===== config.mk =====
export PLATFORM = ihp-sg13g2
export DESIGN_NAME = lca_nibble_sequencer
export DESIGN_NICKNAME = d
export VERILOG_FILES = /design/src/rtl/lca_nibble_sequencer.sv
export SDC_FILE = /design/constraint.sdc
export NUM_CORES = 1
export LEC_CHECK = 0
export CAP_MARGIN = 25
export CELL_PAD_IN_SITES_DETAIL_PLACEMENT = 0
export CELL_PAD_IN_SITES_GLOBAL_PLACEMENT = 1
export CORE_ASPECT_RATIO = 1.2
export CORE_MARGIN = 24
export CORE_UTILIZATION = 40
export CTS_CLUSTER_DIAMETER = 50
export DETAILED_ROUTE_END_ITERATION = 16
export DONT_BUFFER_PORTS = 1
export PLACE_DENSITY = 0.65
export SYNTH_ARGS = -nofsm -noshare
export SYNTH_HDL_FRONTEND = slang
export SYNTH_SLANG_ARGS = --single-unit

===== constraint.sdc =====
create_clock -name clk -period 1.1 [get_ports clk]
set_input_delay 0.055 -clock clk [delete_from_list [all_inputs] [get_ports clk]]
set_output_delay 0.055 -clock clk [all_outputs]
set_load 0.01 [all_outputs]

===== src/rtl/lca_nibble_sequencer.sv =====
`default_nettype none
// ============================================================================
// Module      : lca_nibble_sequencer
// Description : Multi-nibble adder controller. Adds two NIBBLES x 4-bit
//               operands by time-sharing one external 4-bit lookahead carry
//               adder (no carry-in): pass 1 adds the operand nibbles, pass 2
//               folds in the running carry.
// Revision    : 1.0 - initial release
// ============================================================================
module lca_nibble_sequencer #(
    parameter int NIBBLES = 4
) (
    input  logic                   clk,
    input  logic                   clr,
    input  logic                   start,
    input  logic [4*NIBBLES-1:0]   op_a,
    input  logic [4*NIBBLES-1:0]   op_b,
    output logic                   busy,
    output logic                   done,
    output logic [4*NIBBLES-1:0]   result,
    output logic                   carry_out,
    output logic [3:0]             add_a,
    output logic [3:0]             add_b,
    input  logic [3:0]             add_sum,
    input  logic                   add_cout
);

    localparam int W    = 4 * NIBBLES;
    localparam int IDXW = (NIBBLES > 1) ? $clog2(NIBBLES) : 1;
    localparam logic [IDXW-1:0] LAST_IDX = IDXW'(NIBBLES - 1);

    typedef enum logic [1:0] {
        S_IDLE = 2'd0,
        S_P1   = 2'd1,
        S_P2   = 2'd2,
        S_DONE = 2'd3
    } state_t;

    state_t          state_q,     state_d;
    logic [W-1:0]    ra_q,        ra_d;
    logic [W-1:0]    rb_q,        rb_d;
    logic [IDXW-1:0] idx_q,       idx_d;
    logic            carry_q,     carry_d;
    logic [3:0]      tmp_q,       tmp_d;
    logic            c1_q,        c1_d;
    logic [W-1:0]    work_q,      work_d;
    logic [W-1:0]    result_q,    result_d;
    logic            carry_out_q, carry_out_d;
    logic            busy_q,      busy_d;
    logic            done_q,      done_d;

    logic [3:0]      nib_a;
    logic [3:0]      nib_b;

    // Select the operand nibbles addressed by the current index
    always_comb begin
        nib_a = 4'h0;
        nib_b = 4'h0;
        for (int i = 0; i < NIBBLES; i++) begin
            if (idx_q == IDXW'(i)) begin
                nib_a = ra_q[4*i +: 4];
                nib_b = rb_q[4*i +: 4];
            end
        end
    end

    // Adder operands decoded from the registered state only (glitch-free)
    always_comb begin
        add_a = 4'h0;
        add_b = 4'h0;
        case (state_q)
            S_P1: begin
                add_a = nib_a;
                add_b = nib_b;
            end
            S_P2: begin
                add_a = tmp_q;
                add_b = {3'b000, carry_q};
            end
            default: begin
                add_a = 4'h0;
                add_b = 4'h0;
            end
        endcase
    end

    // Next-state and datapath update for the two-pass-per-nibble sequence
    always_comb begin
        state_d     = state_q;
        ra_d        = ra_q;
        rb_d        = rb_q;
        idx_d       = idx_q;
        carry_d     = carry_q;
        tmp_d       = tmp_q;
        c1_d        = c1_q;
        work_d      = work_q;
        result_d    = result_q;
        carry_out_d = carry_out_q;
        case (state_q)
            S_IDLE: begin
                if (start) begin
                    ra_d    = op_a;
                    rb_d    = op_b;
                    carry_d = 1'b0;
                    idx_d   = '0;
                    work_d  = '0;
                    state_d = S_P1;
                end
            end
            S_P1: begin
                tmp_d   = add_sum;
                c1_d    = add_cout;
                state_d = S_P2;
            end
            S_P2: begin
                for (int i = 0; i < NIBBLES; i++) begin
                    if (idx_q == IDXW'(i)) begin
                        work_d[4*i +: 4] = add_sum;
                    end
                end
                // The two passes can never both carry, so OR merges them
                carry_d = c1_q | add_cout;
                if (idx_q == LAST_IDX) begin
                    // Final nibble lands in result on the same edge as DONE entry
                    result_d    = work_d;
                    carry_out_d = carry_d;
                    state_d     = S_DONE;
                end else begin
                    idx_d   = idx_q + IDXW'(1);
                    state_d = S_P1;
                end
            end
            S_DONE: begin
                state_d = S_IDLE;
            end
            default: begin
                state_d = S_IDLE;
            end
        endcase
        // Status flags are registered decodes of the next state
        busy_d = (state_d == S_P1) || (state_d == S_P2);
        done_d = (state_d == S_DONE);
    end

    // State registers; active-low synchronous clear aborts any operation
    always_ff @(posedge clk) begin
        if (!clr) begin
            state_q     <= S_IDLE;
            ra_q        <= '0;
            rb_q        <= '0;
            idx_q       <= '0;
            carry_q     <= 1'b0;
            tmp_q       <= 4'h0;
            c1_q        <= 1'b0;
            work_q      <= '0;
            result_q    <= '0;
            carry_out_q <= 1'b0;
            busy_q      <= 1'b0;
            done_q      <= 1'b0;
        end else begin
            state_q     <= state_d;
            ra_q        <= ra_d;
            rb_q        <= rb_d;
            idx_q       <= idx_d;
            carry_q     <= carry_d;
            tmp_q       <= tmp_d;
            c1_q        <= c1_d;
            work_q      <= work_d;
            result_q    <= result_d;
            carry_out_q <= carry_out_d;
            busy_q      <= busy_d;
            done_q      <= done_d;
        end
    end

    assign busy      = busy_q;
    assign done      = done_q;
    assign result    = result_q;
    assign carry_out = carry_out_q;

endmodule
`default_nettype wire


==> results of run 1 <==
how the worst min path moves through the flow:
| stage | endpoint | slack, ns |
|---|---|---|
| final | ra_q[6] | 0.07 |
| after global routing | ra_q[6] | 0.08 |
| after CTS | idx_q[1] | 0.08 |
| after detailed placement | c1_q | 0.17 |
| after global placement | c1_q | 0.17 |
| after floorplan | c1_q | 0.16 |
worst reg2reg max path: stages, from the launching register on:
cell and delay, ns:
dfrbpq_2 0.21, nor2b_2 0.16, buf_8 0.10, buf_2 0.10, buf_1 0.13, nand4_1 0.14
nand2b_1 0.06
registers in the layout, summed over array words and instances (netlist names):
name,cells
busy,1
c1_q,1
carry_out,1
carry_q,1
done,1
idx_q,2
ra_q,16
rb_q,16
result,16
state_q,2
tmp_q,4
work_q,12
power breakdown:
group          total, mW  internal (mW)  switching [mW]
combinational      0.468          0.226           0.242
clock               3.08           2.19           0.893
sequential          3.74           3.71          0.0322
total               7.29           6.13            1.17
layout make-up:
class,count,area (µm²),area share [%]
Multi-Input combinational cell,255,2630,29.2
Clock buffer,17,749,8.31
Sequential cell,73,3580,39.7
Tie cell,73,530,5.88
Inverter,7,47.2,0.523
Clock inverter,7,38.1,0.423
Timing Repair Buffer,111,1440,15.9
timing repair:
action | 4_1_cts | 5_1_grt
hold buffers | 41 | 0
pin swaps | 1 | 3
setup buffers | 3 | 1
resized for setup | 19 | 16
endpoints found under the hold margin | 58 | 0
setup endpoints to repair | 8 | 31
metal layers:
layer / global-route usage, % / wire [µm] / up-vias
Metal1: - / - / 1698
Metal2: 16.3 / 8080 / 1360
Metal3: 9.44 / 5770 / 29
Metal4: 0.0707 / 253 / 0
Metal5: 0 / 0 / -
cell families after synthesis:
group,after synthesis
compound gates,130
buf+inv,53
flops,73
mux,8
other cells,1
simple gates,117
per-stage QoR:
stage	utilization [%]	instance area (µm²)	setup slack, ns
final	54.4	9020	0.0187
after global routing	54.4	9020	-0.0510
after CTS	53.5	8870	-0.0190
after detailed placement	44.2	7320	0.0769
after global placement	44.2	7320	0.0989
after floorplan	-	7290	0.268
synthesized netlist by cell type, types with 2 or more instances:
cell type and n:
nand2_1 19, o21ai_1 54, buf_4 10, buf_8 6, nor3_1 3, nand2b_1 19, inv_1 6, dfrbpq_1 73
nand4_1 12, a221oi_1 12, and2_1 4, buf_1 16, mux4_1 8, nor2_1 3, nor2b_2 2, nand3_1 48
a21oi_1 59, nor2b_1 4, buf_2 14, a22oi_1 5
==> results by group, run 1 <==
Power and ir drop
  – Lkg Pwr: 532 nW
  – VDD IR max: 8.36 mV
  – Overall power: 7.29 mW
  – Pwr Density: 809 mW/mm²

Detailed routing
  – Initial DRC Count: 134
  – Remaining DRCs: 0
  – Post-DRT Antenna Nets: 0
  – Vias: 3087
  – Final WL: 14.1 mm
  – DRT Pass-1 Iters: 4
  – DR vias/cell: 5.69
  – WL per Instance: 26.0 µm

CTS
  – CTS max path bufs: 2
  – Clock-pin slew of the registers on the worst-case setup and hold paths: 0.03 ns
  – H-tree levels: 4
  – CTS Buf Count: 17
  – Later-pin clock latency in the skew report: 0.29 ns
  – CTS root buf: buf_8
  – Clock Sinks: 73
  – CTS tree: built

Timing
  – Worst hold slack: 0.0723 ns
  – Max-fanout violation count: 1
  – Relative slew slack: 91.2%
  – Post-layout min period: 1.08 ns
  – Worst-margin pin slew: 0.221 ns
  – Fmax: 0.925 GHz
  – Final setup vio count: 0
  – Max Slew Vio Count: 0
  – Final hold violation count: 0
  – Final Cycle Share: 98.3%
  – RSZ-0062 raised after global routing: yes
  – Worst Clk Skew: 0.00248 ns
  – TNS Setup: 0 ns

Setup path
  – Slowest stage delay, CP: 0.22 ns
  – Reg-to-reg slack, setup: 0.08 ns
  – Reg2reg path depth: 6
  – Worst setup path startpoint: idx_q[0]
  – Critical Path Source Type: flop
  – CP arrival: 1.03 ns
  – Cell count along the critical path: 4
  – Crit Path Max Fanout: 8
  – Top delay family on crit path: multiplexers
  – Worst setup EP type: primary output
  – CP Buf/Inv Count: 2
  – CP Class: flop to primary output
  – Critical-path cell list: buf_16 -> buf_4 -> mux4_1 -> and2_2
  – Worst reg2reg path startpoint: state_q[1]
  – Worst r2r dst: work_q[7]
  – WP data required: 1.04 ns
  – Crit path max-delay cell type: mux4_1
  – End of the critical path: add_b[3]

Layout
  – Commonest cells after routing, fill and taps aside: tiehi (73), dfrbpq_1 (69), a21oi_1 (59)
  – Share of cells above drive strength 1: 11.2%
  – Most common cell after layout, fill and taps aside: tiehi
  – Synthesis-to-finish area growth: 33.2%
  – Fillers: 934
  – Diode count: 0
  – Final std cells w/o fill: 543
  – Post-layout nets: 578

Synth
  – Compound-gate portion of the synthesized area: 18.5%
  – Prevailing post-synth register cell: dfrbpq_1
  – Post-Syn Area per Cell: 17.7 µm²
  – Main combinational cell family by area after synthesis: compound AO/OA/AOI/OAI gates
  – Number of synthesized register bits: 73
  – Syn. warnings: 1
  – Netlist cell types: 25
  – Simple-gate share of the synthesized area: 15.6%
  – Area contributors post-synth: dfrbpq_1 (53%), a21oi_1 (7.9%), o21ai_1 (7.2%)
  – Cell Area, Synth: 0.00677 mm²
  – Area leader, netlist: dfrbpq_1
  – Mapped Cells: 382
  – Xor and xnor area share after synthesis: 0%
  – Sequential fraction of the synthesis area: 52.8%
  – Top-area cell type share of the netlist area: 52.8%
  – Mux cell area share after synthesis: 4.50%

Floorplan
  – Core area: 0.0166 mm²
  – Die height: 190 µm
  – FP Rows: 37
  – Initial core utilization: 40.8%
  – N_taps: 0
  – Die area: 0.0318 mm²
  – Ports: 67
  – Die span in x: 167 µm

GRT
  – Total GRT Usage: 6.24%
  – Largest net degree at the start of global routing: 25
  – Grt ovf: 0
  – Initial antenna violation count: 0
  – Vias in the first global route: 3277
  – First-pass GRT wire length: 22.2 mm

Placed design
  – # port buffers: 0
  – HPWL after detailed placement: 10.6 mm
  – Placed insts: 471
  – Gpl congestion: 0.495

Status
  – Failing checks: fanout limit
  – Status: finished with violations

Run
  – MaxCap Viol Count: 0

Hold path
  – Hold path cells: 4
  – Worst hold path class: input pin to flop
  – Hold_sp: start
No activity file was read; power rests on OpenSTA's default activity.
==> inputs of run 2 (changes only) <==
--- a/config.mk
+++ b/config.mk
@@ -9,12 +9,14 @@
 export CELL_PAD_IN_SITES_DETAIL_PLACEMENT = 0
 export CELL_PAD_IN_SITES_GLOBAL_PLACEMENT = 1
 export CORE_ASPECT_RATIO = 1.2
-export CORE_MARGIN = 24
+export CORE_MARGIN = 20
 export CORE_UTILIZATION = 40
+export CTS_BUF_LIST = sg13g2_buf_16
 export CTS_CLUSTER_DIAMETER = 50
 export DETAILED_ROUTE_END_ITERATION = 16
 export DONT_BUFFER_PORTS = 1
 export PLACE_DENSITY = 0.65
+export SLEW_MARGIN = 15
 export SYNTH_ARGS = -nofsm -noshare
 export SYNTH_HDL_FRONTEND = slang
 export SYNTH_SLANG_ARGS = --single-unit
==> run 2 against run 1 <==
  * The run still ends with fanout limit unresolved
  * Clock skew grew 0.0019 ns
  * Critical path depth is the same
  * Count of clock-buffer cells in the layout is the same
  * Register-to-register slack gained 0.06 ns
  * Critical endpoint is now add_a[2]
==> results by group, run 2 (same netlist as run 1, synthesis figures left out) <==
Status
  – Status: finished with violations
  – Failing checks: fanout limit

Timing
  – Worst Clk Skew: 0.00436 ns
  – Final hold violation count: 0
  – Relative slew slack: 92.4%
  – Fmax: 0.991 GHz
  – Post-layout min period: 1.01 ns
  – RSZ-0062 raised after global routing: no
  – Final Cycle Share: 91.7%
  – Final setup vio count: 0
  – Worst-margin pin slew: 0.189 ns
  – Max Slew Vio Count: 0
  – Max-fanout violation count: 1
  – TNS Setup: 0 ns

Setup path
  – Crit path max-delay cell type: mux4_1
  – CP Buf/Inv Count: 2
  – CP Class: flop to primary output
  – Worst setup EP type: primary output
  – Crit Path Max Fanout: 5
  – Top delay family on crit path: multiplexers
  – CP arrival: 0.95 ns
  – Critical Path Source Type: flop
  – WP data required: 1.04 ns
  – Slowest stage delay, CP: 0.23 ns
  – Critical-path cell list: buf_8 -> mux4_1 -> a22oi_1 -> inv_2

Layout
  – Post-layout nets: 582
  – Diode count: 0
  – Most common cell after layout, fill and taps aside: tiehi
  – Synthesis-to-finish area growth: 32.6%
  – Commonest cells after routing, fill and taps aside: tiehi (73), dfrbpq_1 (71), a21oi_1 (59)
  – Sequential cell area: 0.00358 mm²
  – Share of cells above drive strength 1: 9.87%
  – Footprint of the multi-input gates: 0.00263 mm²
  – Fillers: 888

Power and ir drop
  – Lkg Pwr: 506 nW
  – Pwr Density: 819 mW/mm²
  – Overall power: 7.35 mW
  – VDD IR max: 11.2 mV

Detailed routing
  – WL per Instance: 25.6 µm
  – Remaining DRCs: 0
  – Vias: 3131
  – Final WL: 14.0 mm
  – DRT Pass-1 Iters: 4
  – DR vias/cell: 5.72
  – Initial DRC Count: 152
  – Post-DRT Antenna Nets: 0

Floorplan
  – Die height: 182 µm
  – FP Rows: 36
  – Initial core utilization: 41.9%
  – Die area: 0.0290 mm²
  – Die span in x: 159 µm
  – Ports: 67
  – Core area: 0.0161 mm²
  – N_taps: 0

CTS
  – CTS Buf Count: 17
  – Clock-pin slew of the registers on the worst-case setup and hold paths: 0.02 ns
  – CTS tree: built
  – CTS root buf: buf_16
  – H-tree levels: 4
  – Clock Sinks: 73
  – Later-pin clock latency in the skew report: 0.21 ns
  – CTS max path bufs: 2

Placed design
  – HPWL after detailed placement: 10.3 mm
  – # port buffers: 0
  – Gpl congestion: 0.515

Hold path
  – Worst hold path class: input pin to flop

GRT
  – Total GRT Usage: 6.90%
  – First-pass GRT wire length: 22.5 mm
  – Initial antenna violation count: 0
  – Largest net degree at the start of global routing: 17
  – Vias in the first global route: 3300
  – Grt ovf: 0

Run
  – MaxCap Viol Count: 0
-- run 2: changes by cell type in the layout (fill, tap and decap cells not counted), sizes merged --
cell,before,now
buf,87,89
dlygate4sd3,41,43
-- run 2: layout make-up --
type	instances	share of cell area [%]
clock inverters	7	0.424
flip-flops and latches	73	39.9
multi-input cells	255	29.3
repair buffers	115	15.5
clock buffers	17	8.59
tie cells	73	5.90
inverters	7	0.465
-- run 2: path summary, 6_finish.rpt --
kind / start / endpoint / slack, ns / cells after the start
worst max-delay path: idx_q[0] / add_a[2] / 0.09 / 4
worst min-delay path: clr / work_q[3] / 0.02 / 3
worst max register to register: state_q[0] / ra_q[8] / 0.14 / 6
worst min register to register: work_q[11] / result[11] / 0.30 / 2
-- run 2: report_power, final --
| part | total, mW | internal [mW] | switching [mW] |
|---|---|---|---|
| combinational | 0.461 | 0.225 | 0.237 |
| clock | 3.14 | 2.24 | 0.900 |
| sequential | 3.75 | 3.71 | 0.0341 |
-- run 2: timing repair --
item	in CTS	in global routing
gates resized for setup	7	7
setup endpoints to repair	8	15
endpoints found under the hold margin	53	0
gates cloned	0	0
pin swaps	0	1
setup buffers	0	3
hold buffers	43	0
-- run 2: through the flow --
stage | hold WS (ns) | cells | instance area (µm²) | utilization (%) | setup WS, ns
after floorplan | 0.161 | 454 | 7290 | - | 0.268
after global placement | 0.166 | 475 | 7380 | 45.8 | 0.105
after detailed placement | 0.170 | 475 | 7380 | 45.8 | 0.100
after CTS | 0.00342 | 542 | 8920 | 55.3 | 0.00257
after global routing | 0.0143 | 547 | 8980 | 55.6 | 0.00838
final | 0.0191 | 547 | 8980 | 55.6 | 0.0913
-- run 2: per-layer routing --
metal	vias up	GRT usage, %	part of all wire [%]	wire length, µm
Metal1	1710	-	-	-
Metal2	1358	19.3	57	7910
Metal3	63	9.57	41	5660
Metal4	0	0	2.9	407
Metal5	-	0	0	0
-- run 2: worst min-delay path, stage by stage --
cell	delay [ns]
nand2_1	0.03
a221oi_1	0.03
nand2b_1	0.07
==> inputs of run 3 (changes only) <==
--- a/config.mk
+++ b/config.mk
@@ -6,8 +6,8 @@
 export NUM_CORES = 1
 export LEC_CHECK = 0
 export CAP_MARGIN = 25
-export CELL_PAD_IN_SITES_DETAIL_PLACEMENT = 0
-export CELL_PAD_IN_SITES_GLOBAL_PLACEMENT = 1
+export CELL_PAD_IN_SITES_DETAIL_PLACEMENT = 2
+export CELL_PAD_IN_SITES_GLOBAL_PLACEMENT = 2
 export CORE_ASPECT_RATIO = 1.2
 export CORE_MARGIN = 20
 export CORE_UTILIZATION = 40
@@ -15,7 +15,7 @@
 export CTS_CLUSTER_DIAMETER = 50
 export DETAILED_ROUTE_END_ITERATION = 16
 export DONT_BUFFER_PORTS = 1
-export PLACE_DENSITY = 0.65
+export PLACE_DENSITY = 0.76
 export SLEW_MARGIN = 15
 export SYNTH_ARGS = -nofsm -noshare
 export SYNTH_HDL_FRONTEND = slang
==> run 3 against run 2 <==
  * The flow still finishes with violations (fanout limit)
  * First-iteration DRC count is 24% higher
  * Largest power group unchanged
  * Flip-flop and latch count stayed put
  * Global-route usage is 1.1 points higher
  * Die area stayed put
  * Sequential share of layout area is 0.64 points higher
==> results by group, run 3 (same netlist as run 1, synthesis figures left out) <==
Floorplan
  – Ports: 67
  – FP Rows: 36
  – Die height: 182 µm
  – Die area: 0.0290 mm²
  – Die span in x: 159 µm
  – Initial core utilization: 41.9%
  – Core area: 0.0161 mm²
  – N_taps: 0

Detailed routing
  – Initial DRC Count: 188
  – Final WL: 16.8 mm
  – WL per Instance: 31.7 µm
  – Remaining DRCs: 0
  – DRT Pass-1 Iters: 6
  – DR vias/cell: 6.12
  – Vias: 3241
  – DR WL Metal4: 326 µm
  – DR WL Metal3: 6.06 mm
  – Wire length on Metal2: 10.4 mm
  – Post-DRT Antenna Nets: 0

Layout
  – Commonest cells after routing, fill and taps aside: tiehi (73), dfrbpq_1 (70), a21oi_1 (59)
  – Share of cells above drive strength 1: 10.6%
  – Most common cell after layout, fill and taps aside: tiehi
  – Post-layout nets: 565
  – Synthesis-to-finish area growth: 30.6%
  – Design area: 0.00884 mm²
  – Diode count: 0
  – Fillers: 968
  – Footprint of the multi-input gates: 0.00263 mm²
  – Sequential cell area: 0.00358 mm²
  – Fin util: 54.8%

Power and ir drop
  – Logic gate share of total power: 6.3%
  – Sw Ratio: 16.6%
  – Power Internal: 6.17 mW
  – P_sw: 1.23 mW
  – Share of total power in the clock network: 42.9%
  – Pwr Density: 837 mW/mm²
  – Lkg Pwr: 507 nW
  – VDD IR max: 17.1 mV
  – Sequential share of power: 50.8%

Timing
  – Final Cycle Share: 96.1%
  – Fmax: 0.946 GHz
  – Post-layout min period: 1.06 ns
  – Worst Clk Skew: 0.00835 ns
  – TNS Setup: 0 ns
  – Max-fanout violation count: 1
  – Final hold violation count: 0
  – RSZ-0062 raised after global routing: yes
  – Worst-margin pin slew: 0.239 ns
  – Final setup vio count: 0
  – Max Slew Vio Count: 0
  – Worst hold slack: 0.0116 ns
  – Relative slew slack: 90.5%

Setup path
  – Critical Path Source Type: flop
  – Worst reg2reg path startpoint: state_q[0]
  – CP arrival: 1.00 ns
  – Worst r2r dst: rb_q[14]
  – Reg-to-reg slack, setup: 0.07 ns
  – Worst setup EP type: primary output
  – Reg2reg path depth: 5
  – WP data required: 1.04 ns
  – CP Class: flop to primary output
  – Crit Path Max Fanout: 8

Placed design
  – Area after DPL: 0.00730 mm²
  – # port buffers: 0
  – Gpl congestion: 0.506
  – HPWL after detailed placement: 11.8 mm

Hold path
  – Hold_sp: clr
  – Hold endpoint: work_q[9]
  – Hold path cells: 3
  – Worst hold path class: input pin to flop

CTS
  – H-tree levels: 4
  – Postcts setup bufs: 0
  – CTS max path bufs: 2
  – Clock Sinks: 73
  – Later-pin clock latency in the skew report: 0.22 ns
  – Clock-pin slew of the registers on the worst-case setup and hold paths: 0.02 ns
  – CTS tree: built
  – CTS root buf: buf_16
  – CTS Buf Count: 17

Run
  – MaxCap Viol Count: 0

Status
  – Status: finished with violations
  – Failing checks: fanout limit

GRT
  – Vias in the first global route: 3520
  – First-pass GRT wire length: 25.6 mm
  – Total GRT Usage: 7.98%
  – Initial antenna violation count: 0
  – Grt ovf: 0
  – Largest net degree at the start of global routing: 17
run 3: timing repair:
item	in CTS	in global routing
resized for setup	10	13
hold endpoints to repair	54	0
hold buffers	38	0
endpoints found under the setup margin	9	37
run 3: metrics by stage:
stage | total power [mW] | setup slack (ns) | instances
after global routing | 7.58 | -0.0167 | 530
final | 7.39 | 0.0433 | 530
after detailed placement | 4.11 | 0.0180 | 466
after floorplan | 4.04 | 0.268 | 454
after global placement | 4.10 | 0.117 | 466
after CTS | 7.41 | 0.00816 | 528
run 3: layout make-up:
| class | instances | area share (%) |
|---|---|---|
| sequential | 73 | 40.5 |
| multi-input combinational | 255 | 29.7 |
| timing repair buffer | 98 | 14.1 |
| clock buffer | 17 | 8.73 |
| tie | 73 | 5.99 |
| inverter | 7 | 0.493 |
| clock inverter | 7 | 0.431 |
run 3: how the worst max path moves through the flow:
stage | start | to | depth (start not counted)
finish | idx_q[0] | add_a[2] | 4
global route | state_q[1] | add_b[0] | 5
CTS | state_q[1] | add_a[2] | 5
detailed placement | state_q[0] | ra_q[15] | 5
global placement | state_q[0] | ra_q[3] | 5
floorplan | idx_q[0] | work_q[0] | 5
run 3: layer usage:
metal	GRT usage (%)	part of all wire [%]
Metal2	23.3	62
Metal3	10.3	36
Metal4	0	1.9
Metal5	0	0
run 3: power groups by stage:
stage | logic, mW | clock network (mW) | registers (mW)
6_report | 0.466 | 3.18 | 3.75
5_1_grt | 0.511 | 3.32 | 3.76
4_1_cts | 0.437 | 3.22 | 3.75
3_5_place_dp | 0.337 | 0 | 3.78
3_3_place_gp | 0.326 | 0 | 3.77
2_1_floorplan | 0.276 | 0 | 3.76
run 3: worst max-delay path, stage by stage (launching register included):
cell	delay (ns)
dfrbpq_2	0.24
buf_16	0.12
mux4_1	0.23
a22oi_1	0.13
inv_2	0.07
